This run uses the ASAP7 PDK with modified .lib files. The gates' delay, capacitance and power values were changed, so the results differ from those of the original ASAP7. The other PDK files (.lef, .gds, wire RC) are unchanged.

$ cat src/rtl/pc_pkg.sv
// Shared types for the fetch-stage program-counter sequencer.
package pc_pkg;

  typedef enum logic [1:0] {
    JBack = 2'b00,
    JFwd  = 2'b01,
    JAbs  = 2'b10,
    JRet  = 2'b11
  } jmode_t;

  typedef enum logic [1:0] {
    StIdle = 2'b00,
    StRun  = 2'b01,
    StHalt = 2'b10
  } state_t;

endpackage

$ cat src/rtl/pc_ras.sv
// Return-address stack: a small LIFO with push, pop and synchronous clear.
module pc_ras #(
  parameter int unsigned PC_BITS   = 12,
  parameter int unsigned RAS_DEPTH = 4
) (
  input  logic                           clock,
  input  logic                           reset_n,
  input  logic                           push,
  input  logic                           pop,
  input  logic                           clear,
  input  logic [PC_BITS-1:0]             din,
  output logic [PC_BITS-1:0]             top,
  output logic [$clog2(RAS_DEPTH+1)-1:0] count,
  output logic                           full,
  output logic                           empty
);

  localparam int unsigned CntW = $clog2(RAS_DEPTH + 1);
  localparam int unsigned IdxW = (RAS_DEPTH > 1) ? $clog2(RAS_DEPTH) : 1;

  logic [PC_BITS-1:0] mem_q [RAS_DEPTH];
  logic [CntW-1:0]    count_q;
  logic [CntW-1:0]    top_ptr;

  assign full    = (count_q == CntW'(RAS_DEPTH));
  assign empty   = (count_q == '0);
  assign count   = count_q;
  assign top_ptr = count_q - CntW'(1);
  assign top     = empty ? '0 : mem_q[top_ptr[IdxW-1:0]];

  always_ff @(posedge clock or negedge reset_n) begin
    if (!reset_n) begin
      count_q <= '0;
    end else if (clear) begin
      count_q <= '0;
    end else if (push && !full) begin
      count_q <= count_q + CntW'(1);
    end else if (pop && !empty) begin
      count_q <= count_q - CntW'(1);
    end
  end

  // Storage needs no reset; entries are only read below count_q.
  always_ff @(posedge clock) begin
    if (!clear && push && !full) begin
      mem_q[count_q[IdxW-1:0]] <= din;
    end
  end

endmodule

$ cat src/rtl/pc_sequencer.sv
// Fetch-stage PC sequencer: run/halt FSM, next-pc selection, call/return stack.
module pc_sequencer
  import pc_pkg::*;
#(
  parameter int unsigned PC_BITS     = 12,
  parameter int unsigned OFFSET_BITS = 8,
  parameter int unsigned RAS_DEPTH   = 4
) (
  input  logic                           clock,
  input  logic                           reset_n,
  input  logic                           start,
  input  logic                           stall,
  input  logic                           jump_en,
  input  jmode_t                         jump_mode,
  input  logic                           call,
  input  logic                           halt,
  input  logic [OFFSET_BITS-1:0]         target,
  output logic [PC_BITS-1:0]             pc,
  output logic                           running,
  output logic                           done,
  output logic [$clog2(RAS_DEPTH+1)-1:0] ras_count,
  output logic                           ras_err
);

  state_t                           state_q;
  logic [PC_BITS-1:0]               pc_q;
  logic                             ras_err_q;
  logic [PC_BITS+OFFSET_BITS-1:0]   tgt_wide;
  logic [PC_BITS-1:0]               tgt_ext;
  logic [PC_BITS-1:0]               pc_inc;
  logic [PC_BITS-1:0]               ras_top;
  logic                             ras_full;
  logic                             ras_empty;
  logic                             advance;
  logic                             is_jump;
  logic                             ras_push;
  logic                             ras_pop;

  // Zero-extend (or truncate) the decoder field to pc width.
  assign tgt_wide = {{PC_BITS{1'b0}}, target};
  assign tgt_ext  = tgt_wide[PC_BITS-1:0];
  assign pc_inc   = pc_q + PC_BITS'(1);

  assign advance  = (state_q == StRun) && !start && !halt && !stall;
  assign is_jump  = advance && jump_en;
  assign ras_push = is_jump && call && (jump_mode != JRet);
  assign ras_pop  = is_jump && (jump_mode == JRet) && !ras_empty;

  pc_ras #(
    .PC_BITS  (PC_BITS),
    .RAS_DEPTH(RAS_DEPTH)
  ) u_ras (
    .clock  (clock),
    .reset_n(reset_n),
    .push   (ras_push),
    .pop    (ras_pop),
    .clear  (start),
    .din    (pc_inc),
    .top    (ras_top),
    .count  (ras_count),
    .full   (ras_full),
    .empty  (ras_empty)
  );

  always_ff @(posedge clock or negedge reset_n) begin
    if (!reset_n) begin
      state_q   <= StIdle;
      pc_q      <= '0;
      ras_err_q <= 1'b0;
    end else if (start) begin
      state_q   <= StRun;
      pc_q      <= '0;
      ras_err_q <= 1'b0;
    end else begin
      case (state_q)
        StRun: begin
          if (halt) begin
            state_q <= StHalt;
          end else if (!stall) begin
            if (jump_en) begin
              unique case (jump_mode)
                JBack: pc_q <= pc_q - tgt_ext;
                JFwd:  pc_q <= pc_q + tgt_ext;
                JAbs:  pc_q <= tgt_ext;
                JRet: begin
                  // Return with nothing stacked falls through to the next instruction.
                  if (ras_empty) begin
                    pc_q      <= pc_inc;
                    ras_err_q <= 1'b1;
                  end else begin
                    pc_q <= ras_top;
                  end
                end
                default: pc_q <= pc_inc;
              endcase
              if (ras_push && ras_full) begin
                ras_err_q <= 1'b1;
              end
            end else begin
              pc_q <= pc_inc;
            end
          end
        end
        StIdle, StHalt: ;
        default: state_q <= StIdle;
      endcase
    end
  end

  assign pc      = pc_q;
  assign running = (state_q == StRun);
  assign done    = (state_q == StHalt);
  assign ras_err = ras_err_q;

endmodule

$ cat config.mk
export PLATFORM = asap7
export DESIGN_NAME = pc_sequencer
export DESIGN_NICKNAME = d
export VERILOG_FILES = /design/src/rtl/pc_pkg.sv /design/src/rtl/pc_ras.sv /design/src/rtl/pc_sequencer.sv
export SDC_FILE = /design/constraint.sdc
export NUM_CORES = 1
export LEC_CHECK = 0
export ABC_CLOCK_PERIOD_IN_PS = 390
export BC_NLDM_LIB_FILES = /design/modified/asap7sc7p5t_AO_RVT_FF_nldm_211120.lib /design/modified/asap7sc7p5t_INVBUF_RVT_FF_nldm_220122.lib /design/modified/asap7sc7p5t_OA_RVT_FF_nldm_211120.lib /design/modified/asap7sc7p5t_SIMPLE_RVT_FF_nldm_211120.lib /design/modified/asap7sc7p5t_SEQ_RVT_FF_nldm_220123.lib
export BUFFER_PORTS_ARGS = -buffer_cell BUFx2_ASAP7_75t_R
export CAP_MARGIN = 10
export CORE_ASPECT_RATIO = 0.5
export CORE_MARGIN = 3
export CORE_UTILIZATION = 65
export CORNER = BC
export DETAILED_ROUTE_END_ITERATION = 8
export PLACE_DENSITY = 0.95
export SETUP_SLACK_MARGIN = 2.0
export SYNTH_ARGS = -nofsm -noshare
export SYNTH_HDL_FRONTEND = slang
export SYNTH_SLANG_ARGS = --single-unit
$ cat constraint.sdc
# times in ps, capacitances in fF
create_clock -name clock -period 390 [get_ports clock]
set_input_delay 0 -clock clock [delete_from_list [all_inputs] [get_ports clock]]
set_output_delay 0 -clock clock [all_outputs]
set_load 1 [all_outputs]
$ cat asap7_excerpts/config.mk
# Some lines of asap7/config.mk
# A value set with ?= is a default, which the design's own settings replace.
export DONT_USE_CELLS          = *x1p*_ASAP7* *xp*_ASAP7*
export DONT_USE_CELLS          += SDF* ICG*
export IO_PLACER_H             ?= M4
export IO_PLACER_V             ?= M5
export MIN_ROUTING_LAYER       ?= M2
export MIN_CLK_ROUTING_LAYER   ?= M4
export MAX_ROUTING_LAYER       ?= M7
$ cat asap7_excerpts/tech.lef
# Some lines of asap7/lef/asap7_tech_1x_201209.lef
LAYER M2
  TYPE ROUTING ;
  DIRECTION HORIZONTAL ;
  WIDTH 0.018 ;
  PITCH 0.045 0.036 ;
END M2
LAYER M3
  TYPE ROUTING ;
  DIRECTION VERTICAL ;
  PITCH 0.036 ;
  WIDTH 0.018 ;
END M3
LAYER M4
  TYPE ROUTING ;
  DIRECTION HORIZONTAL ;
  PITCH 0.048 ;
  WIDTH 0.024 ;
END M4
LAYER M5
  TYPE ROUTING ;
  DIRECTION VERTICAL ;
  PITCH 0.048 ;
  WIDTH 0.024 ;
END M5
LAYER M6
  TYPE ROUTING ;
  DIRECTION HORIZONTAL ;
  PITCH 0.064 ;
  WIDTH 0.032 ;
END M6
LAYER M7
  TYPE ROUTING ;
  DIRECTION VERTICAL ;
  PITCH 0.064 ;
  WIDTH 0.032 ;
  TYPE ROUTING ;
  DIRECTION VERTICAL ;
END M7
# Some lines of asap7/lef/asap7sc7p5t_28_R_1x_220121a.lef
SITE asap7sc7p5t
  CLASS CORE ;
  SIZE 0.054 BY 0.270 ;
END asap7sc7p5t
$ cat asap7_excerpts/setRC.tcl
# Some lines of asap7/setRC.tcl
# Resistance in kohm and capacitance in fF, per um of wire. Final timing uses extracted values instead.
set_layer_rc -layer M2 -resistance 4.62311E-02 -capacitance 1.84542E-01
set_layer_rc -layer M3 -resistance 3.63251E-02 -capacitance 1.53955E-01
set_layer_rc -layer M4 -resistance 2.03083E-02 -capacitance 1.89434E-01
set_layer_rc -layer M5 -resistance 1.93005E-02 -capacitance 1.71593E-01
set_layer_rc -layer M6 -resistance 1.18619E-02 -capacitance 1.76146E-01
set_layer_rc -layer M7 -resistance 1.25311E-02 -capacitance 1.47030E-01
set_wire_rc -signal -resistance 3.23151E-02 -capacitance 1.73323E-01
set_wire_rc -clock -resistance 5.13971E-02 -capacitance 1.44549E-01
$ cat asap7_excerpts/modified/cells.lib
/* modified .lib (not the original values) */
/* An excerpt, not the whole library; the values are the modified ones that the flow read. Cells:
   for some kinds of gate, the type with the most instances after synthesis of run 1. It also covers
   part of the worst setup path after layout of run 1. Some of that path's arcs have their delay
   table, with only the index points near the path's slews and loads. Where several tables fit an
   arc's edges, the slowest sets its delay; tables that set no delay on this path are left out.
   Further tables are examples, with their first few index points only. Units and nominal
   conditions, the same in each file, are given once. Everything else is left out. */
/* /design/modified/asap7sc7p5t_AO_RVT_FF_nldm_211120.lib (modified) */
library (asap7sc7p5t_AO_RVT_FF_nldm_211120) {
  delay_model : table_lookup;
  capacitive_load_unit (1,ff);
  leakage_power_unit : "1pW";
  time_unit : "1ps";
  voltage_unit : "1V";
  input_threshold_pct_fall : 50;
  input_threshold_pct_rise : 50;
  nom_voltage : 0.77;
  output_threshold_pct_fall : 50;
  output_threshold_pct_rise : 50;
  slew_lower_threshold_pct_fall : 10;
  slew_lower_threshold_pct_rise : 10;
  slew_upper_threshold_pct_fall : 90;
  slew_upper_threshold_pct_rise : 90;
  lu_table_template (delay_template_7x7_x1) {
    variable_1 : input_net_transition;
    variable_2 : total_output_net_capacitance;
  }
  cell (AO21x1_ASAP7_75t_R) {
    area : 0.08748;
    leakage_power () {
      value : 104.979;
    }
    pin (Y) {
      direction : output;
      function : "(A1 * A2) + (B)";
    }
    pin (A1) {
      direction : input;
      capacitance : 0.657208;
    }
    pin (A2) {
      direction : input;
      capacitance : 0.672223;
    }
    pin (B) {
      direction : input;
      capacitance : 0.672531;
    }
  }
  cell (AO21x2_ASAP7_75t_R) {
    area : 0.10206;
    pin (Y) {
      direction : output;
      function : "(A1 * A2) + (B)";
      timing () {
        related_pin : "A1";
        timing_sense : positive_unate;
        timing_type : combinational;
        cell_fall (delay_template_7x7_x1) {
          index_1 ("10, 20");
          index_2 ("1.44, 2.88");
          values ( \
            "20.943, 23.7032", \
            "24.4781, 27.1906" \
          );
        }
      }
    }
    pin (A1) {
      direction : input;
      capacitance : 0.656813;
    }
    pin (A2) {
      direction : input;
      capacitance : 0.673691;
    }
    pin (B) {
      direction : input;
      capacitance : 0.67396;
    }
  }
}
/* /design/modified/asap7sc7p5t_INVBUF_RVT_FF_nldm_220122.lib (modified) */
library (asap7sc7p5t_INVBUF_RVT_FF_nldm_211120) {
  lu_table_template (delay_template_7x7_x1) {
    variable_1 : input_net_transition;
    variable_2 : total_output_net_capacitance;
  }
  cell (BUFx2_ASAP7_75t_R) {
    area : 0.0729;
    leakage_power () {
      value : 141.775;
    }
    pin (Y) {
      direction : output;
      function : "A";
      timing () {
        related_pin : "A";
        timing_sense : positive_unate;
        timing_type : combinational;
        cell_rise (delay_template_7x7_x1) {
          index_1 ("5, 10, 20");
          index_2 ("1.44, 2.88, 5.76");
          values ( \
            "11.1647, 13.1768, 16.7448", \
            "12.5062, 14.5133, 18.0834", \
            "14.8837, 16.8782, 20.4393" \
          );
        }
      }
    }
    pin (A) {
      direction : input;
      capacitance : 0.54819;
    }
  }
  cell (INVx1_ASAP7_75t_R) {
    area : 0.04374;
    leakage_power () {
      value : 34.5732;
    }
    pin (Y) {
      direction : output;
      function : "!A";
      timing () {
        related_pin : "A";
        timing_sense : negative_unate;
        timing_type : combinational;
        cell_rise (delay_template_7x7_x1) {
          index_1 ("40, 80, 160");
          index_2 ("1.44, 2.88, 5.76");
          values ( \
            "12.4628, 17.367, 24.793", \
            "16.8401, 23.3774, 33.3747", \
            "22.9273, 31.6375, 45.2787" \
          );
        }
      }
    }
    pin (A) {
      direction : input;
      capacitance : 0.717902;
    }
  }
}
/* /design/modified/asap7sc7p5t_OA_RVT_FF_nldm_211120.lib (modified) */
library (asap7sc7p5t_OA_RVT_FF_nldm_211120) {
  lu_table_template (delay_template_7x7_x1) {
    variable_1 : input_net_transition;
    variable_2 : total_output_net_capacitance;
  }
  power_lut_template (power_template_7x7_x1) {
    variable_1 : input_transition_time;
    variable_2 : total_output_net_capacitance;
  }
  cell (OA211x2_ASAP7_75t_R) {
    area : 0.11664;
    pin (Y) {
      direction : output;
      function : "(A1 * B * C) + (A2 * B * C)";
      timing () {
        related_pin : "A2";
        timing_sense : positive_unate;
        timing_type : combinational;
        cell_fall (delay_template_7x7_x1) {
          index_1 ("5, 10, 20, 40");
          index_2 ("1.44, 2.88, 5.76");
          values ( \
            "22.2619, 25.0591, 29.6048", \
            "23.5575, 26.3436, 30.8953", \
            "26.6167, 29.4031, 33.9049", \
            "32.2548, 35.0184, 39.5436" \
          );
        }
      }
    }
    pin (A1) {
      direction : input;
      capacitance : 0.562813;
    }
    pin (A2) {
      direction : input;
      capacitance : 0.593236;
    }
    pin (B) {
      direction : input;
      capacitance : 0.454498;
    }
    pin (C) {
      direction : input;
      capacitance : 0.465151;
    }
  }
  cell (OA21x2_ASAP7_75t_R) {
    area : 0.10206;
    leakage_power () {
      value : 125.497;
    }
    pin (Y) {
      direction : output;
      function : "(A1 * B) + (A2 * B)";
      internal_power () {
        related_pin : "B";
        when : "(!A1 * A2)";
        rise_power (power_template_7x7_x1) {
          index_1 ("5, 10");
          index_2 ("1.44, 2.88");
          values ( \
            "0.2211, 0.231332", \
            "0.215092, 0.224645" \
          );
        }
      }
    }
    pin (A1) {
      direction : input;
      capacitance : 0.643091;
    }
    pin (A2) {
      direction : input;
      capacitance : 0.67443;
    }
    pin (B) {
      direction : input;
      capacitance : 0.661774;
    }
  }
}
/* /design/modified/asap7sc7p5t_SIMPLE_RVT_FF_nldm_211120.lib (modified) */
library (asap7sc7p5t_SIMPLE_RVT_FF_nldm_250407) {
  lu_table_template (delay_template_7x7) {
    variable_1 : input_net_transition;
    variable_2 : total_output_net_capacitance;
  }
  power_lut_template (power_template_7x7) {
    variable_1 : input_transition_time;
    variable_2 : total_output_net_capacitance;
  }
  cell (AND2x2_ASAP7_75t_R) {
    area : 0.08748;
    cell_leakage_power : 79.5089;
    leakage_power () {
      value : 79.5089;
    }
    pin (Y) {
      direction : output;
      function : "(A * B)";
      timing () {
        related_pin : "A";
        timing_sense : positive_unate;
        timing_type : combinational;
        cell_rise (delay_template_7x7) {
          index_1 ("5, 10, 20");
          index_2 ("1.44, 2.88");
          values ( \
            "12.754, 14.9379", \
            "13.6053, 15.7871", \
            "15.1246, 17.318" \
          );
        }
      }
    }
    pin (A) {
      direction : input;
      capacitance : 0.469387;
    }
    pin (B) {
      direction : input;
      capacitance : 0.478919;
    }
  }
  cell (FAx1_ASAP7_75t_R) {
    area : 0.20412;
    cell_leakage_power : 247.231;
    leakage_power () {
      value : 247.231;
    }
    pin (CON) {
      direction : output;
      function : "(!A * !B) + (!A * !CI) + (!B * !CI)";
      timing () {
        related_pin : "CI";
        timing_sense : negative_unate;
        timing_type : combinational;
        when : "(A * !B)";
        cell_fall (delay_template_7x7) {
          index_1 ("20, 40, 80");
          index_2 ("1.44, 2.88, 5.76");
          values ( \
            "14.2495, 18.8648, 27.9667", \
            "18.0359, 23.4607, 32.7098", \
            "22.8036, 29.9528, 41.5071" \
          );
        }
      }
    }
    pin (SN) {
      direction : output;
      function : "(A * B * !CI) + (A * !B * CI) + (!A * B * CI) + (!A * !B * !CI)";
    }
    pin (A) {
      direction : input;
      capacitance : 1.59376;
    }
    pin (B) {
      direction : input;
      capacitance : 1.74874;
    }
    pin (CI) {
      direction : input;
      capacitance : 1.28801;
    }
  }
  cell (NAND2x1_ASAP7_75t_R) {
    area : 0.08748;
    cell_leakage_power : 89.0878;
    leakage_power () {
      value : 89.0878;
    }
    pin (Y) {
      direction : output;
      function : "(!A) + (!B)";
      timing () {
        related_pin : "A";
        timing_sense : negative_unate;
        timing_type : combinational;
        cell_fall (delay_template_7x7) {
          index_1 ("10, 20, 40");
          index_2 ("0.72, 1.44, 2.88");
          values ( \
            "6.26565, 7.8643, 10.7194", \
            "7.32609, 9.17015, 12.4289", \
            "8.58644, 10.9356, 14.863" \
          );
        }
      }
      internal_power () {
        related_pin : "B";
        rise_power (power_template_7x7) {
          index_1 ("5, 10");
          index_2 ("0.72, 1.44");
          values ( \
            "0.157985, 0.172729", \
            "0.144092, 0.156883" \
          );
        }
      }
    }
    pin (A) {
      direction : input;
      capacitance : 1.18688;
    }
    pin (B) {
      direction : input;
      capacitance : 1.1886;
    }
  }
  cell (NOR2x1_ASAP7_75t_R) {
    area : 0.08748;
    cell_leakage_power : 38.992;
    leakage_power () {
      value : 38.992;
    }
    pin (Y) {
      direction : output;
      function : "(!A * !B)";
      timing () {
        related_pin : "A";
        timing_sense : negative_unate;
        timing_type : combinational;
        cell_rise (delay_template_7x7) {
          index_1 ("5, 10, 20");
          index_2 ("0.72, 1.44");
          values ( \
            "6.45256, 8.24906", \
            "7.61158, 9.46542", \
            "9.10477, 11.3151" \
          );
        }
      }
    }
    pin (A) {
      direction : input;
      capacitance : 0.871552;
    }
    pin (B) {
      direction : input;
      capacitance : 0.883352;
    }
  }
  cell (OR2x2_ASAP7_75t_R) {
    area : 0.08748;
    cell_leakage_power : 131.363;
    leakage_power () {
      value : 131.363;
    }
    pin (Y) {
      direction : output;
      function : "(A) + (B)";
    }
    pin (A) {
      direction : input;
      capacitance : 0.470778;
    }
    pin (B) {
      direction : input;
      capacitance : 0.469074;
    }
  }
  cell (OR4x1_ASAP7_75t_R) {
    area : 0.10206;
    pin (Y) {
      direction : output;
      function : "(A) + (B) + (C) + (D)";
      timing () {
        related_pin : "C";
        timing_sense : positive_unate;
        timing_type : combinational;
        cell_fall (delay_template_7x7) {
          index_1 ("5, 10");
          index_2 ("0.72, 1.44");
          values ( \
            "22.5099, 25.1041", \
            "23.314, 25.8961" \
          );
        }
      }
    }
    pin (A) {
      direction : input;
      capacitance : 0.538683;
    }
    pin (B) {
      direction : input;
      capacitance : 0.503189;
    }
    pin (C) {
      direction : input;
      capacitance : 0.502114;
    }
    pin (D) {
      direction : input;
      capacitance : 0.516963;
    }
  }
  cell (TIEHIx1_ASAP7_75t_R) {
    area : 0.04374;
    cell_leakage_power : 0.968628;
    leakage_power () {
      value : 0.968628;
    }
    pin (H) {
      direction : output;
      function : "1";
    }
  }
  cell (XNOR2x2_ASAP7_75t_R) {
    area : 0.16038;
    cell_leakage_power : 183.694;
    leakage_power () {
      value : 183.694;
    }
    pin (Y) {
      direction : output;
      function : "(A * B) + (!A * !B)";
      timing () {
        related_pin : "A";
        timing_sense : non_unate;
        timing_type : combinational;
        cell_rise (delay_template_7x7) {
          index_1 ("5, 10");
          index_2 ("1.44, 2.88, 5.76");
          values ( \
            "16.5882, 18.4022, 21.6588", \
            "17.5126, 19.3308, 22.5842" \
          );
        }
      }
    }
    pin (A) {
      direction : input;
      capacitance : 0.995661;
    }
    pin (B) {
      direction : input;
      capacitance : 0.933193;
    }
  }
}
/* /design/modified/asap7sc7p5t_SEQ_RVT_FF_nldm_220123.lib (modified) */
library (asap7sc7p5t_SEQ_RVT_FF_nldm_220123) {
  lu_table_template (delay_template_7x7) {
    variable_1 : input_net_transition;
    variable_2 : total_output_net_capacitance;
  }
  power_lut_template (passive_power_template_7x1) {
    variable_1 : input_transition_time;
  }
  cell (DFFASRHQNx1_ASAP7_75t_R) {
    area : 0.37908;
    pin (QN) {
      direction : output;
      function : "IQN";
      timing () {
        related_pin : "CLK";
        timing_sense : non_unate;
        timing_type : rising_edge;
        cell_fall (delay_template_7x7) {
          index_1 ("10, 20, 40");
          index_2 ("2.88, 5.76, 11.52");
          values ( \
            "39.1185, 46.9192, 59.5027", \
            "41.3903, 49.1913, 61.7726", \
            "44.7417, 52.5491, 65.1381" \
          );
        }
      }
    }
    pin (CLK) {
      direction : input;
      capacitance : 0.493089;
    }
    pin (D) {
      direction : input;
      capacitance : 0.61096;
    }
    pin (RESETN) {
      direction : input;
      capacitance : 0.786851;
    }
    pin (SETN) {
      direction : input;
      capacitance : 1.14117;
    }
    ff (IQN,IQNN) {
      clear : "!SETN";
      clocked_on : "CLK";
      next_state : "!D";
      preset : "!RESETN";
    }
  }
  cell (DFFHQNx1_ASAP7_75t_R) {
    area : 0.2916;
    leakage_power () {
      value : 206.456;
    }
    pin (QN) {
      direction : output;
      function : "IQN";
    }
    pin (CLK) {
      direction : input;
      capacitance : 0.51157;
      internal_power () {
        when : "(!D * !QN)";
        fall_power (passive_power_template_7x1) {
          index_1 ("5, 10");
          values ( \
            "0.781034, 0.774729" \
          );
        }
      }
    }
    pin (D) {
      direction : input;
      capacitance : 0.608923;
    }
    ff (IQN,IQNN) {
      clocked_on : "CLK";
      next_state : "!D";
    }
  }
}
Results with the modified .lib:
# Word level (Yosys, flattened, before mapping)
# Memory sizes are Yosys's and may differ from the RTL's.
# Cells that the tools add are included.
totals:
  ff_bits: 18
  mem_bits_rw: 48
  inputBits: 17
  output_inout_bits: 18
  memories: 1
op_classes:
  n_addsub: 5
  n_eq_ne: 11
  muxes: 23
  n_reduce_logical: 30
memory_table:
  columns: ["memory", "depth", "width", "read_ports", "rd_clocked_by_memory_dff", "wr", "line", "source"]
  rows:
  - ["u_ras.mem_q", 4, 12, 1, 0, 1, "pc_ras.sv:21", "logic [PC_BITS-1:0] mem_q [RAS_DEPTH];"]
op_table:
  columns: ["operator", "count"]
  rows:
  - ["12-bit two-way mux", 6]
  - ["12-bit one-hot mux with 4 select lines", 1]
  - ["1-bit logical AND", 13]
  - ["12-bit by 1-bit adder with 12-bit output (second input constant)", 1]
  - ["12-bit by 8-bit adder with 12-bit output", 1]
  - ["12-bit by 8-bit subtractor with 12-bit output", 1]
  - ["1-bit two-way mux", 10]
  - ["3-bit two-way mux", 3]
  - ["3-bit nonzero test", 3]
  - ["2-bit != test (second input constant)", 4]
  - ["2-bit == test (second input constant)", 3]
  - ["6-bit AND reduction", 1]
  - ["1-bit logical NOT", 5]
  - ["2-bit by 1-bit == test with 1-bit output (second input constant)", 2]
  - ["2-bit logical NOT", 2]
  - ["2-bit two-way mux", 2]
  - ["2-bit one-hot mux with 2 select lines", 1]
  - ["2-bit nonzero test", 2]
  - ["3-bit by 1-bit adder with 3-bit output (second input constant)", 1]
  - ["3-bit == test (second input constant)", 1]
  - ["3-bit logical NOT", 1]
  - ["3-bit != test (second input constant)", 1]
  - ["3-bit AND reduction", 1]
  - ["3-bit by 1-bit subtractor with 3-bit output (second input constant)", 1]
  - ["2 further kinds", 2]

# Longest topological paths before layout
# Gate-level depths: netlist of run 1.
logic_depth:
  ltp_word: 14
  ltp_mapped: 14
  depth_no_buf: 13

# Modules after synthesis
# Synthesis of run 1 repeated with hierarchy kept, for this count alone.
unflattened:
  hier_cells: 590
  area_unflattened_um2: 71.107
modules_own_cells:
  columns: ["mod", "n_inst", "cells_each", "area_per_inst_um2", "seq_area_each_um2"]
  rows:
  - ["pc_ras", 1, 331, 39.585, 15.134]
  - ["pc_sequencer", 1, 259, 31.522, 5.686]

# Least setup slack after synthesis of run 1
# Ideal clock, no wire load.
synth_timing:
  kind: "input to register"
  from: "in jump_mode[1]"
  to: "reg pc_q[11], in the netlist pc[11]"
  setup_time_ps: 4.8
  arrival_time_ps: 270.9
  setup_slack_ps: 114.3
  cell_stages: 14
  n_path_buf: 1
  path_cell_list: "BUFx2 > INVx1 > NAND2x1 > AND2x2 > XNOR2x2 > FAx1 > FAx1 > AO31x2 > OA221x2 > OA31x2 > AO21x2 > OA211x2 > OR4x1 > AO32x1"
synth_via:
  elab_chain_cells: 7
synth_lines:
  columns: ["element", "line", "source"]
  rows:
  - ["from (decl)", "pc_sequencer.sv:14", "input jmode_t jump_mode,"]
  - ["2-bit == test (tied with other cells)", "pc_sequencer.sv:81", "unique case (jump_mode)"]
  - ["12-bit one-hot mux with 4 select lines (*)", "pc_sequencer.sv:81", null]
  - ["12-bit two-way mux (*)", "pc_sequencer.sv:80", "if (jump_en) begin"]
  - ["12-bit two-way mux (*)", "pc_sequencer.sv:79", "end else if (!stall) begin"]
  - ["12-bit two-way mux (*)", "pc_sequencer.sv:77", "if (halt) begin"]
  - ["12-bit two-way mux (*)", "pc_sequencer.sv:75", "case (state_q)"]
  - ["12-bit two-way mux (*)", "pc_sequencer.sv:70", "end else if (start) begin"]
  - ["to (signal assigned)", "pc_sequencer.sv:82", "JBack: pc_q <= pc_q - tgt_ext;"]
  - ["to (signal assigned)", "pc_sequencer.sv:83", "JFwd: pc_q <= pc_q + tgt_ext;"]
  - ["to (signal assigned)", "pc_sequencer.sv:84", "JAbs: pc_q <= tgt_ext;"]
  - ["to (decl)", "pc_sequencer.sv:26", "logic [PC_BITS-1:0] pc_q;"]
# Every way passes the cells marked *; elsewhere a longest branch is shown, timed or not. The select of a mux whose other input is x is not followed.
# A chain may end at the register's enable or synchronous reset.

# Worst setup path in the final report of run 1
layout_timing:
  from: "reg pc_q[0], in the netlist pc[0]"
  to: "reg pc_q[11], in the netlist pc[11]"
layout_via:
  elab_chain_cells: 8
layout_lines:
  columns: ["element", "line", "source"]
  rows:
  - ["12-bit by 1-bit adder with 12-bit output", "pc_sequencer.sv:42", "assign pc_inc = pc_q + PC_BITS'(1);"]
  - ["12-bit two-way mux", "pc_sequencer.sv:87", "if (ras_empty) begin"]
  - ["12-bit one-hot mux with 4 select lines", "pc_sequencer.sv:81", null]
  - ["12-bit two-way mux (*)", "pc_sequencer.sv:80", null]
  - ["12-bit two-way mux (*)", "pc_sequencer.sv:79", null]
  - ["12-bit two-way mux (*)", "pc_sequencer.sv:77", null]
  - ["12-bit two-way mux (*)", "pc_sequencer.sv:75", null]
  - ["12-bit two-way mux (*)", "pc_sequencer.sv:70", null]
# Marked as above.

# Use of the excerpt's cells after synthesis of run 1
synth_cells_by_type:
  columns: ["lib_cell", "count", "total_area_um2"]
  rows:
  - ["NAND2x1", 79, 6.911]
  - ["OA21x2", 58, 5.919]
  - ["DFFHQNx1", 48, 13.997]
  - ["INVx1", 48, 2.100]
  - ["BUFx2", 36, 2.624]
  - ["AO21x1", 30, 2.624]
  - ["XNOR2x2", 20, 3.208]
  - ["OA211x2", 20, 2.333]
  - ["OR2x2", 20, 1.750]
  - ["AND2x2", 19, 1.662]
  - ["DFFASRHQNx1", 18, 6.823]
  - ["OR4x1", 11, 1.123]
  - ["NOR2x1", 9, 0.787]
  - ["FAx1", 2, 0.408]
  - ["AO21x2", 1, 0.102]
  - ["TIEHIx1", 1, 0.044]
  - ["other types (27)", 127, 15.776]
  - ["all cells", 547, 68.191]

# Slew, load and delay along the final worst setup path of run 1
# Loads are pin plus wire capacitance. Wire resistance can move a delay away from a plain table lookup.
layout_path_start:
  kind: "register to register"
  launch_clk_at_ps: 39.7
layout_path_arcs:
  columns: ["lib_cell", "pins", "edges", "input_wire_delay_ps", "input_transition_ps", "fanout", "output_load_fF", "arc_delay_ps"]
  rows:
  - ["DFFASRHQNx1", "CLK to QN", "rise to fall", 0.0, 14.4, 10, 7.86, 51.8]
  - ["INVx1", "A to Y", "fall to rise", 0.6, 43.4, 5, 3.92, 20.6]
  - ["NAND2x1", "A to Y", "rise to fall", 0.2, 27.2, 1, 1.34, 9.5]
  - ["FAx1", "CI to CON", "fall to rise", 0.1, 12.0, 2, 2.20, 18.0]
  - ["FAx1", "CI to CON", "rise to fall", 0.1, 32.2, 3, 2.88, 21.6]
  - ["AO31x2", "B to Y", "fall to fall", 0.3, 30.1, 1, 1.18, 23.0]
  - ["OA221x2", "C to Y", "fall to fall", 0.1, 7.4, 2, 1.98, 19.3]
  - ["OA31x2", "A2 to Y", "fall to fall", 0.3, 11.8, 5, 4.25, 22.7]
  - ["AO21x2", "A1 to Y", "fall to fall", 0.5, 17.6, 2, 2.25, 25.1]
  - ["OA211x2", "A2 to Y", "fall to fall", 0.3, 11.6, 1, 0.67, 22.5]
  - ["OR4x1", "C to Y", "fall to fall", 0.1, 9.2, 1, 0.50, 22.4]
  - ["AO32x1", "B2 to Y", "fall to fall", 0.0, 7.7, 1, 0.84, 24.5]
layout_capture:
  arrival_time_ps: 323.3
  required_time_ps: 425.6
  setup_slack_ps: 102.3

Results with the modified .lib:
==> results.cfg, run 1 <==
[status]
status = finished clean

[die]
die_h_um = 13.24
initial_utilization_pct = 70.07
die-area_um2 = 271.3
rows = 25
pin_count = 35
die_x_um = 20.49
core_area_um2 = 97.32

[final_layout]
final_cell_mix = NAND2x1, OA21x2, INVx1, DFFHQNx1, BUFx2
layout.nets = 605
final_common_cell = NAND2x1
antenna_cells = 0
nFillCells = 426
final_cells = 641
drive_gt1_share_pct = 38.58
area_delta_synth_final_pct = 6.499

[logic_synthesis]
ys_seq_elements = 66
netlist_top_cells_area = DFFHQNx1, NAND2x1, DFFASRHQNx1, OA21x2, XNOR2x2
synth_ff_type = DFFHQNx1
ys_seq_area_share_pct = 30.53
async_reset_ff_share_pct = 27.27
yosysTopAreaCellShare_pct = 20.53
syn-cell-area_um2 = 68.19
syn_inst = 547
yosysWarnings = 1
ys_types = 43
avgSynthCellArea_um2 = 0.1247
yosys.area.top_type = DFFHQNx1

[route]
ant_nets = 0
via_per_inst = 8.351
drc = 0
wl_per_cell_um = 2.318
m3_length_um = 709
vias = 5353
routed_wl_um = 1486
drt_iter0_markers = 209
wl_m2_um = 503
dr_wl_m4_um = 225
top_layer = M5
dr.pass1.iters = 4

[grt]
grt_first_pass_wirelength_um = 2340
grt_pass1_vias = 4570
grt_max_degree = 47
globalRouteTotalUtil_pct = 6.531
overflow = 0

[clock_network]
clkSinkCount = 66
worstSkewPairLatency_ps = 40
numCtsBuffers = 9
htreeDepth = 3
cts_buffer_depth = 2
root_buffer = BUFx4
clk_pin_slew_ps = 14
cts_tree = done
ctsResizeCount = 0
post-cts-setup-buffers = 0

[sta]
min_period_ps = 287.7
finClkSkew_ps = 2.645
final_max_slew_viol_count = 0
rsz0062_at_grt = no
slew_headroom_pct = 52.07
layout_setup_ws_ps = 102.3
fin_crit_sh_pct = 73.78
hold_viol = 0
tightest_slew_ps = 153.4
setup_viol = 0
setup-tns-final_ps = 0
clock.fmax_ghz = 3.476

[critical_path]
r2r_setup_slack_ps = 102
crit_fanout = 10
critPathBufInv = 1
worstSetupStartpointType = flop
critPathMaxStageDelay_ps = 52
r2r-end = pc[11]
crit_top_cell = FAx1
critPathTopFamily = compound AO/OA/AOI/OAI gates
worstSetupPathType = reg -> reg
path_cells = INVx1, NAND2x1, FAx1, FAx1, AO31x2, OA221x2, OA31x2, AO21x2, OA211x2, OR4x1, AO32x1
worstPathArrival_ps = 323
endpoint_kind = flop
reg2reg_from = pc[0]
cpMaxStageDelayCell = DFFASRHQNx1
r2r_cells = 11
worstPathRequired_ps = 426

[place]
place_congestion = 0.5906
io_buffers = 34
hpwlAfterDp_um = 1045
placedCellCount = 613
pre_cts_ws_ps = 96.83

[pwr]
irDropWorstVdd_v = 0.003137
p_switching_uw = 258.0
intPower_uw = 501.7
p_leak_uw = 0.05594
power_density_mw_per_mm2 = 10460
comb_power_share_pct = 33.3
clkPwrFrac_pct = 21.4
seqPwrFrac_pct = 45.3
swShare_pct = 33.96

[hold_path]
min_path_cells = 4
min_to = u_ras.count[2]
hp-class = in -> reg
holdCritStartpoint = start

[flow_run]
cap_violations = 0
==> through the flow <==
step | cell area, um2 | power (uW) | hold slack (ps) | utilization (%)
6_report | 72.62 | 759.8 | 3.688 | 74.62
5_1_grt | 72.62 | 781.8 | 2.825 | 74.62
4_1_cts | 72.62 | 757.4 | 1.809 | 74.62
3_5_place_dp | 70.22 | 598.3 | 9.568 | 72.15
3_3_place_gp | 70.22 | 595.4 | 9.255 | 72.15
2_1_floorplan | 68.93 | 568.6 | -13.69 | -
==> per-layer routing <==
metal | up-vias | global-route usage, %
M2 | 2821 | 15.25
M4 | 56 | 2.191
M6 | 0 | 0
M1 | 1976 | -
M5 | 0 | 1.728
M3 | 500 | 12.44
M7 | - | 0
==> cells by family (layout without fill, tap and decap cells) <==
| family | count (synthesis) | after routing | synth area share (%) |
|---|---|---|---|
| AOI/OAI and AO/OA | 176 | 176 | 30.06 |
| DFF | 66 | 66 | 30.53 |
| buffers and inverters | 86 | 113 | 7.355 |
| xor gates and xnor gates | 24 | 24 | 5.645 |
| and+or+nand+nor | 191 | 191 | 25.55 |
| other | 1 | 18 | 0.06414 |
| adders and majority gates | 3 | 3 | 0.7911 |
==> Yosys cell counts, types with 3 or more instances <==
cell	number
NAND2x1	79
OA21x2	58
DFFHQNx1	48
INVx1	48
BUFx2	36
AO21x1	30
OA211x2	20
OAI21x1	20
OR2x2	20
XNOR2x2	20
AND2x2	19
DFFASRHQNx1	18
OR3x1	18
AND3x1	17
AO22x1	11
OR4x1	11
NOR2x1	9
AO221x1	7
AND4x1	6
AO222x2	6
AO32x1	6
XOR2x2	4
OA31x2	3
OR5x1	3
==> state kept, by name, summed over array words and instances (netlist names) <==
name         count
u_ras.mem_q     48
pc              12
u_ras.count      3
state_q          2
ras_err          1
==> worst register-to-register path, delay by kind of cell (launching register included) <==
family,cells,stage delay (ps)
AOI/OAI and AO/OA,6,139
DFF,1,52
adders and majority gates,2,40
and+or+nand+nor,2,32
buffers and inverters,1,21
==> power by group through the flow <==
| stage | Clock (uW) | Sequential [uW] | Combinational (uW) |
|---|---|---|---|
| after floorplan | 0 | 343 | 226 |
| after global placement | 0 | 351 | 245 |
| after detailed placement | 0 | 351 | 247 |
| after CTS | 163 | 343 | 251 |
| after global routing | 173 | 345 | 264 |
| final | 163 | 344 | 253 |
==> area by class of cell <==
class | count | area (um2) | area share [%]
sequential | 66 | 20.82 | 28.67
timing repair buffer | 49 | 3.616 | 4.979
clock buffer | 12 | 1.225 | 1.686
multi-input combinational | 394 | 42.31 | 58.26
tap | 50 | 1.458 | 2.008
inverter | 48 | 2.100 | 2.891
clock inverter | 4 | 0.3062 | 0.4216
tie | 18 | 0.7873 | 1.084
==> how the worst max path moves through the flow <==
| stage | slack (ps) | depth (start not counted) | startpoint | end |
|---|---|---|---|---|
| 2_1_floorplan | 114 | 14 | jump_mode[1] | pc[11] |
| 3_3_place_gp | 103 | 14 | jump_mode[1] | pc[11] |
| 3_5_place_dp | 97 | 14 | jump_mode[1] | pc[11] |
| 4_1_cts | 104 | 11 | pc[0] | pc[11] |
| 5_1_grt | 94 | 11 | pc[0] | pc[11] |
| 6_report | 102 | 11 | pc[0] | pc[11] |
==> what timing repair did <==
item / in CTS / in global routing
hold endpoints to repair: 26 / 0
hold buffers: 12 / 0
setup endpoints to repair: 0 / 0
No activity file was read; power rests on OpenSTA's default activity.
==> inputs of run 2 (changes only) <==
--- a/config.mk
+++ b/config.mk
@@ -5,16 +5,16 @@
 export SDC_FILE = /design/constraint.sdc
 export NUM_CORES = 1
 export LEC_CHECK = 0
-export ABC_CLOCK_PERIOD_IN_PS = 390
+export ABC_CLOCK_PERIOD_IN_PS = 250
 export BC_NLDM_LIB_FILES = /design/modified/asap7sc7p5t_AO_RVT_FF_nldm_211120.lib /design/modified/asap7sc7p5t_INVBUF_RVT_FF_nldm_220122.lib /design/modified/asap7sc7p5t_OA_RVT_FF_nldm_211120.lib /design/modified/asap7sc7p5t_SIMPLE_RVT_FF_nldm_211120.lib /design/modified/asap7sc7p5t_SEQ_RVT_FF_nldm_220123.lib
 export BUFFER_PORTS_ARGS = -buffer_cell BUFx2_ASAP7_75t_R
 export CAP_MARGIN = 10
 export CORE_ASPECT_RATIO = 0.5
 export CORE_MARGIN = 3
-export CORE_UTILIZATION = 65
+export CORE_UTILIZATION = 55
 export CORNER = BC
 export DETAILED_ROUTE_END_ITERATION = 8
-export PLACE_DENSITY = 0.95
+export PLACE_DENSITY = 0.9
 export SETUP_SLACK_MARGIN = 2.0
 export SYNTH_ARGS = -nofsm -noshare
 export SYNTH_HDL_FRONTEND = slang
==> constraint.sdc (replaced) <==
# times in ps, capacitances in fF
create_clock -name clock -period 250 [get_ports clock]
set_input_delay 0 -clock clock [delete_from_list [all_inputs] [get_ports clock]]
set_output_delay 0 -clock clock [all_outputs]
set_load 1 [all_outputs]
Results with the modified .lib:
==> run 2 against run 1 <==
  * The run now ends with negative setup slack unresolved
  * Clock power grew 79%
  * Worst setup slack worse by 110 ps
  * Clock skew up 0.098 ps
  * First-iteration DRC count down 39%
  * Sequential power up 56%
  * Register-to-register slack got worse by 110 ps
  * Utilization down 9.3 points
  * Hold slack lost 0.31 ps
  * Largest power group unchanged
  * Highest routed layer unchanged
==> results.cfg, run 2 (same netlist as run 1, synthesis figures left out) <==
[grt]
grt_max_degree = 20
grt_first_pass_wirelength_um = 2426
globalRouteTotalUtil_pct = 5.990
overflow = 0
grt_pass1_vias = 4828

[route]
dr.pass1.iters = 4
vias = 5521
ant_nets = 0
wl_per_cell_um = 2.248
routed_wl_um = 1560
drt_iter0_markers = 127
drc = 0
via_per_inst = 7.955

[sta]
slew_headroom_pct = 78.22
clock.fmax_ghz = 3.892
min_period_ps = 256.9
final_max_slew_viol_count = 0
fin_crit_sh_pct = 102.8
hold_viol = 0
setup_viol = 3
tightest_slew_ps = 69.70
hold-worst-slack_ps = 3.378
finClkSkew_ps = 2.742
rsz0062_at_grt = yes
layout_setup_ws_ps = -6.938

[critical_path]
worstSetupStartpointType = flop
worstPathRequired_ps = 286
worstPathArrival_ps = 293
endpoint_kind = flop
reg2reg_from = pc[0]
r2r_cells = 11
crit_fanout = 5
worstSetupPathType = reg -> reg
crit_start = pc[0]

[pwr]
irDropWorstVdd_v = 0.004603
power_density_mw_per_mm2 = 16100
p_leak_uw = 0.06644

[clock_network]
worstSkewPairLatency_ps = 41
htreeDepth = 3
clk_pin_slew_ps = 15
numCtsBuffers = 9
clkSinkCount = 66
root_buffer = BUFx4
cts_tree = done
cts_buffer_depth = 2

[status]
violations = negative setup slack
status = complete, but fails checks

[final_layout]
largest_reg_flops = 48
nFillCells = 524
final_common_cell = NAND2x1
multiInputGateArea_um2 = 42.43
seqCellArea_um2 = 20.82
antenna_cells = 0
area_delta_synth_final_pct = 13.77
drive_gt1_share_pct = 43.73
final_cell_mix = NAND2x1, OA21x2, BUFx3
layout.nets = 653

[place]
hpwlAfterDp_um = 1129
place_congestion = 0.5984
pre_cts_ws_ps = -13.10
io_buffers = 34

[die]
die_x_um = 21.75
pin_count = 35
core_area_um2 = 118.8
rows = 28
die_h_um = 13.87
initial_utilization_pct = 57.40
die-area_um2 = 301.7

[hold_path]
min_path_cells = 3
holdCritStartpoint = jump_en
hp-class = in -> reg

[flow_run]
cap_violations = 0
[run 2: cell count changes in the layout (fill, tap and decap cells not counted), sizes merged]
cell and delta:
INV +1, BUF +46
[run 2: repair_timing]
action	4_1_cts	5_1_grt
setup buffers	2	10
setup endpoints to repair	5	5
hold endpoints to repair	26	0
gates resized for setup	0	1
pin swaps	2	14
hold buffers	11	0
[run 2: through the flow]
step                util, %  instance area (um2)  setup TNS, ps  total power (uW)  instances
finish                65.30                77.58         -11.47              1249        694
global route          65.30                77.58         -20.55              1284        694
detailed placement    62.20                73.89         -24.32             954.3        656
global placement      62.20                73.89         -7.076             948.9        656
floorplan                 -                69.31         -8.747             889.1        564
CTS                   64.52                76.65         -3.396              1242        684
[run 2: area by class of cell]
class	count	share of cell area [%]
sequential	66	26.84
clock inverter	5	0.5450
tap	56	2.105
clock buffer	10	1.748
inverter	48	2.819
timing repair buffer	97	10.24
tie	18	1.015
multi-input combinational	394	54.69
[run 2: routing by layer]
layer	track usage, %	up-vias	wire length (um)
M7	0	-	0
M6	0	0	0
M5	1.876	0	58
M4	1.654	59	225
M3	11.74	466	745
M2	13.66	2925	531
M1	-	2071	-
[run 2: final timing paths]
kind                            slack [ps]                end
worst min register to register          39  u_ras.mem_q[1][2]
worst max-delay path                    -7             pc[11]
worst min-delay path                     3              pc[7]
worst max register to register          -7             pc[11]
min in group asynchronous                8              pc[3]
max in group asynchronous              227            ras_err
[run 2: power by group]
group	total [uW]	switching, uW	internal (uW)
clock network	291	157	134
logic	421	208	214
registers	537	55.5	481
total	1250	421	829
[run 2: worst max-delay path, stage by stage, from the launching register on]
cell and delay [ps]:
DFFASRHQNx1 42, INVx4 8, NAND2x2 6, FAx1 17, FAx1 21, AO31x2 23, OA221x2 19, OA31x2 22
AO21x2 23, OA211x2 22, OR4x1 22, AO32x1 24
==> inputs of run 3 (changes only) <==
--- a/config.mk
+++ b/config.mk
@@ -11,11 +11,13 @@
 export CAP_MARGIN = 10
 export CORE_ASPECT_RATIO = 0.5
 export CORE_MARGIN = 3
-export CORE_UTILIZATION = 55
+export CORE_UTILIZATION = 56
 export CORNER = BC
 export DETAILED_ROUTE_END_ITERATION = 8
-export PLACE_DENSITY = 0.9
+export PLACE_DENSITY = 0.91
 export SETUP_SLACK_MARGIN = 2.0
 export SYNTH_ARGS = -nofsm -noshare
 export SYNTH_HDL_FRONTEND = slang
+export SYNTH_HIERARCHICAL = 1
+export SYNTH_MINIMUM_KEEP_SIZE = 0
 export SYNTH_SLANG_ARGS = --single-unit
Results with the modified .lib:
==> run 3 against run 2 <==
  * The run now ends clean
  * Utilization decreased by 2.1 points
  * Total power decreased by 35%
  * Flip-flop and latch count stayed put
  * Area after synthesis up 4.3%
  * Final area is 2.2% lower
  * Register-to-register slack better by 12 ps
  * Synthesized cell count is 7.9% higher
  * Maximum frequency grew 4.7%
==> results.cfg, run 3 <==
[final_layout]
drive_gt1_share_pct = 34.74
final_common_cell = INVx1
largest_reg_flops = 48
final_cell_mix = INVx1, AO21x1, BUFx2, DFFHQNx1, NOR2x1
antenna_cells = 0
layout.nets = 652
area_delta_synth_final_pct = 6.704

[route]
drt_iter0_markers = 280
dr_wl_m4_um = 279
ant_nets = 0
vias = 5976
wl_per_cell_um = 2.432
via_per_inst = 8.599
drc = 0
wl_m2_um = 555
dr.pass1.iters = 4
routed_wl_um = 1690
m3_length_um = 793

[place]
pre_cts_ws_ps = 10.83
io_buffers = 34
place_congestion = 0.6178
hpwlAfterDp_um = 1208

[sta]
setup_viol = 0
rsz0062_at_grt = no
slew_headroom_pct = 69.54
clock.fmax_ghz = 4.076
final_max_slew_viol_count = 0
fin_crit_sh_pct = 98.13
tightest_slew_ps = 97.46
min_period_ps = 245.3
finClkSkew_ps = 2.580
setup-tns-final_ps = 0
hold_viol = 0
layout_setup_ws_ps = 4.687

[pwr]
comb_power_share_pct = 21.1
p_switching_uw = 250.9
seqPwrFrac_pct = 48.6
irDropWorstVdd_v = 0.004370
power_density_mw_per_mm2 = 10710
intPower_uw = 562.0
swShare_pct = 30.86
clkPwrFrac_pct = 30.4
p_leak_uw = 0.06214

[clock_network]
cts_tree = done
clk_pin_slew_ps = 14
ctsResizeCount = 0
root_buffer = BUFx4
clkSinkCount = 66
numCtsBuffers = 9
htreeDepth = 3
post-cts-setup-buffers = 0
cts_buffer_depth = 2
worstSkewPairLatency_ps = 40

[logic_synthesis]
ys_seq_area_share_pct = 29.28
syn-cell-area_um2 = 71.11
netlist_top_cells_count = INVx1, AO21x1, DFFHQNx1
ys_types = 46
avgSynthCellArea_um2 = 0.1205
ys_seq_elements = 66
yosysTopAreaCellShare_pct = 19.68
async_reset_ff_share_pct = 27.27
netlist_top_cells_area = DFFHQNx1, DFFASRHQNx1, AO21x1, XNOR2x2, INVx1
syn_inst = 590
yosysWarnings = 33
synth_ff_type = DFFHQNx1
synth.most_common_cell = INVx1
yosys.area.top_type = DFFHQNx1

[die]
die_x_um = 21.94
die_h_um = 13.97
pin_count = 35
initial_utilization_pct = 59.24
core_area_um2 = 120.0
die-area_um2 = 306.4
rows = 28

[critical_path]
critPathBufInv = 0
cpMaxStageDelayCell = DFFASRHQNx1
worstPathArrival_ps = 281
critPathTopFamily = simple AND/OR/NAND/NOR gates
worstSetupPathType = reg -> reg
crit_top_cell = OR3x1
endpoint_kind = flop
r2r_setup_slack_ps = 5
crit_fanout = 6
worstSetupStartpointType = flop
worstPathRequired_ps = 285
critPathMaxStageDelay_ps = 38
path_cells = OR3x1, OR2x2, OR3x1, OR3x1, OR3x1, XNOR2x2, AO221x1, OR3x1, AO32x1

[flow_run]
cap_violations = 0

[grt]
grt_max_degree = 52
globalRouteTotalUtil_pct = 6.435
grt_first_pass_wirelength_um = 2596
grt_pass1_vias = 5103
overflow = 0

[hold_path]
hp-class = in -> reg

[status]
status = finished clean
## run 3: changes by cell type after synthesis, sizes merged, moves of 23 or more
cell	before	now
AO21	31	83
NAND2	79	27
OA21	58	21
INV	48	83
NOR2	9	33
AND5	2	25
## run 3: worst reg2reg max path, delay by kind of cell (launching register included)
kind / cells / stage delay, ps
AO/OA/AOI/OAI: 2 / 47
XOR/XNOR: 1 / 19
flip-flops: 1 / 38
AND/OR/NAND/NOR: 6 / 138
## run 3: what timing repair did
item | 4_1_cts | 5_1_grt
setup endpoints to repair | 0 | 0
hold endpoints to repair | 23 | 0
hold buffers | 13 | 0
## run 3: kinds of logic (layout without fill, tap and decap cells)
| family | Yosys count | in the layout | share of synthesized area (%) |
|---|---|---|---|
| adders and majority gates | 4 | 4 | 0.8407 |
| and+or+nand+nor | 183 | 183 | 24.83 |
| buffers and inverters | 133 | 166 | 11.34 |
| DFF | 66 | 66 | 29.28 |
| xor gates and xnor gates | 29 | 29 | 6.602 |
| other | 2 | 18 | 0.1230 |
| AOI/OAI and AO/OA | 173 | 173 | 26.98 |
## run 3: path summary, 6_finish.rpt
| path | depth (start not counted) | endpoint | start |
|---|---|---|---|
| worst max-delay path | 9 | pc[11] | pc[0] |
| worst min register to register | 1 | ras_err | ras_err |
| min in group asynchronous | 5 | pc[4] | reset_n |
| worst max register to register | 9 | pc[11] | pc[0] |
| max in group asynchronous | 5 | u_ras/count[1] | reset_n |
| worst min-delay path | 4 | ras_err | start |
## run 3: routing by layer
| layer | global-route usage, % | vias to the layer above | part of all wire (%) |
|---|---|---|---|
| M1 | - | 2160 | - |
| M2 | 15.17 | 3100 | 33 |
| M3 | 12.27 | 635 | 47 |
| M4 | 1.873 | 77 | 17 |
| M5 | 1.806 | 4 | 3.6 |
| M6 | 0 | 0 | 0 |
| M7 | 0 | - | 0 |
## run 3: cell type report
class	instances	area, um2
tie cells	18	0.7873
repair buffers	67	5.293
clock inverters	5	0.3645
inverters	83	3.689
well taps	56	1.633
multi-input cells	389	42.19
flip-flops and latches	66	20.82
clock buffers	11	1.094
fillers	557	44.15
## run 3: through the flow
step | hold WS [ps] | util [%] | power, uW | instance area (um2) | cells
after floorplan | -13.69 | - | 543.0 | 71.94 | 606
after global placement | 9.789 | 61.21 | 569.6 | 73.47 | 666
after detailed placement | 9.989 | 61.21 | 571.4 | 73.47 | 666
after CTS | 0.5077 | 63.22 | 809.7 | 75.87 | 695
after global routing | 1.640 | 63.22 | 831.6 | 75.87 | 695
final | 2.908 | 63.22 | 812.9 | 75.87 | 695
## run 3: power by group through the flow
stage	clock, uW	sequential, uW	combinational [uW]
5_1_grt	260	395	177
4_1_cts	246	395	169
3_3_place_gp	0	407	163
2_1_floorplan	0	406	137
6_report	247	395	171
3_5_place_dp	0	407	164
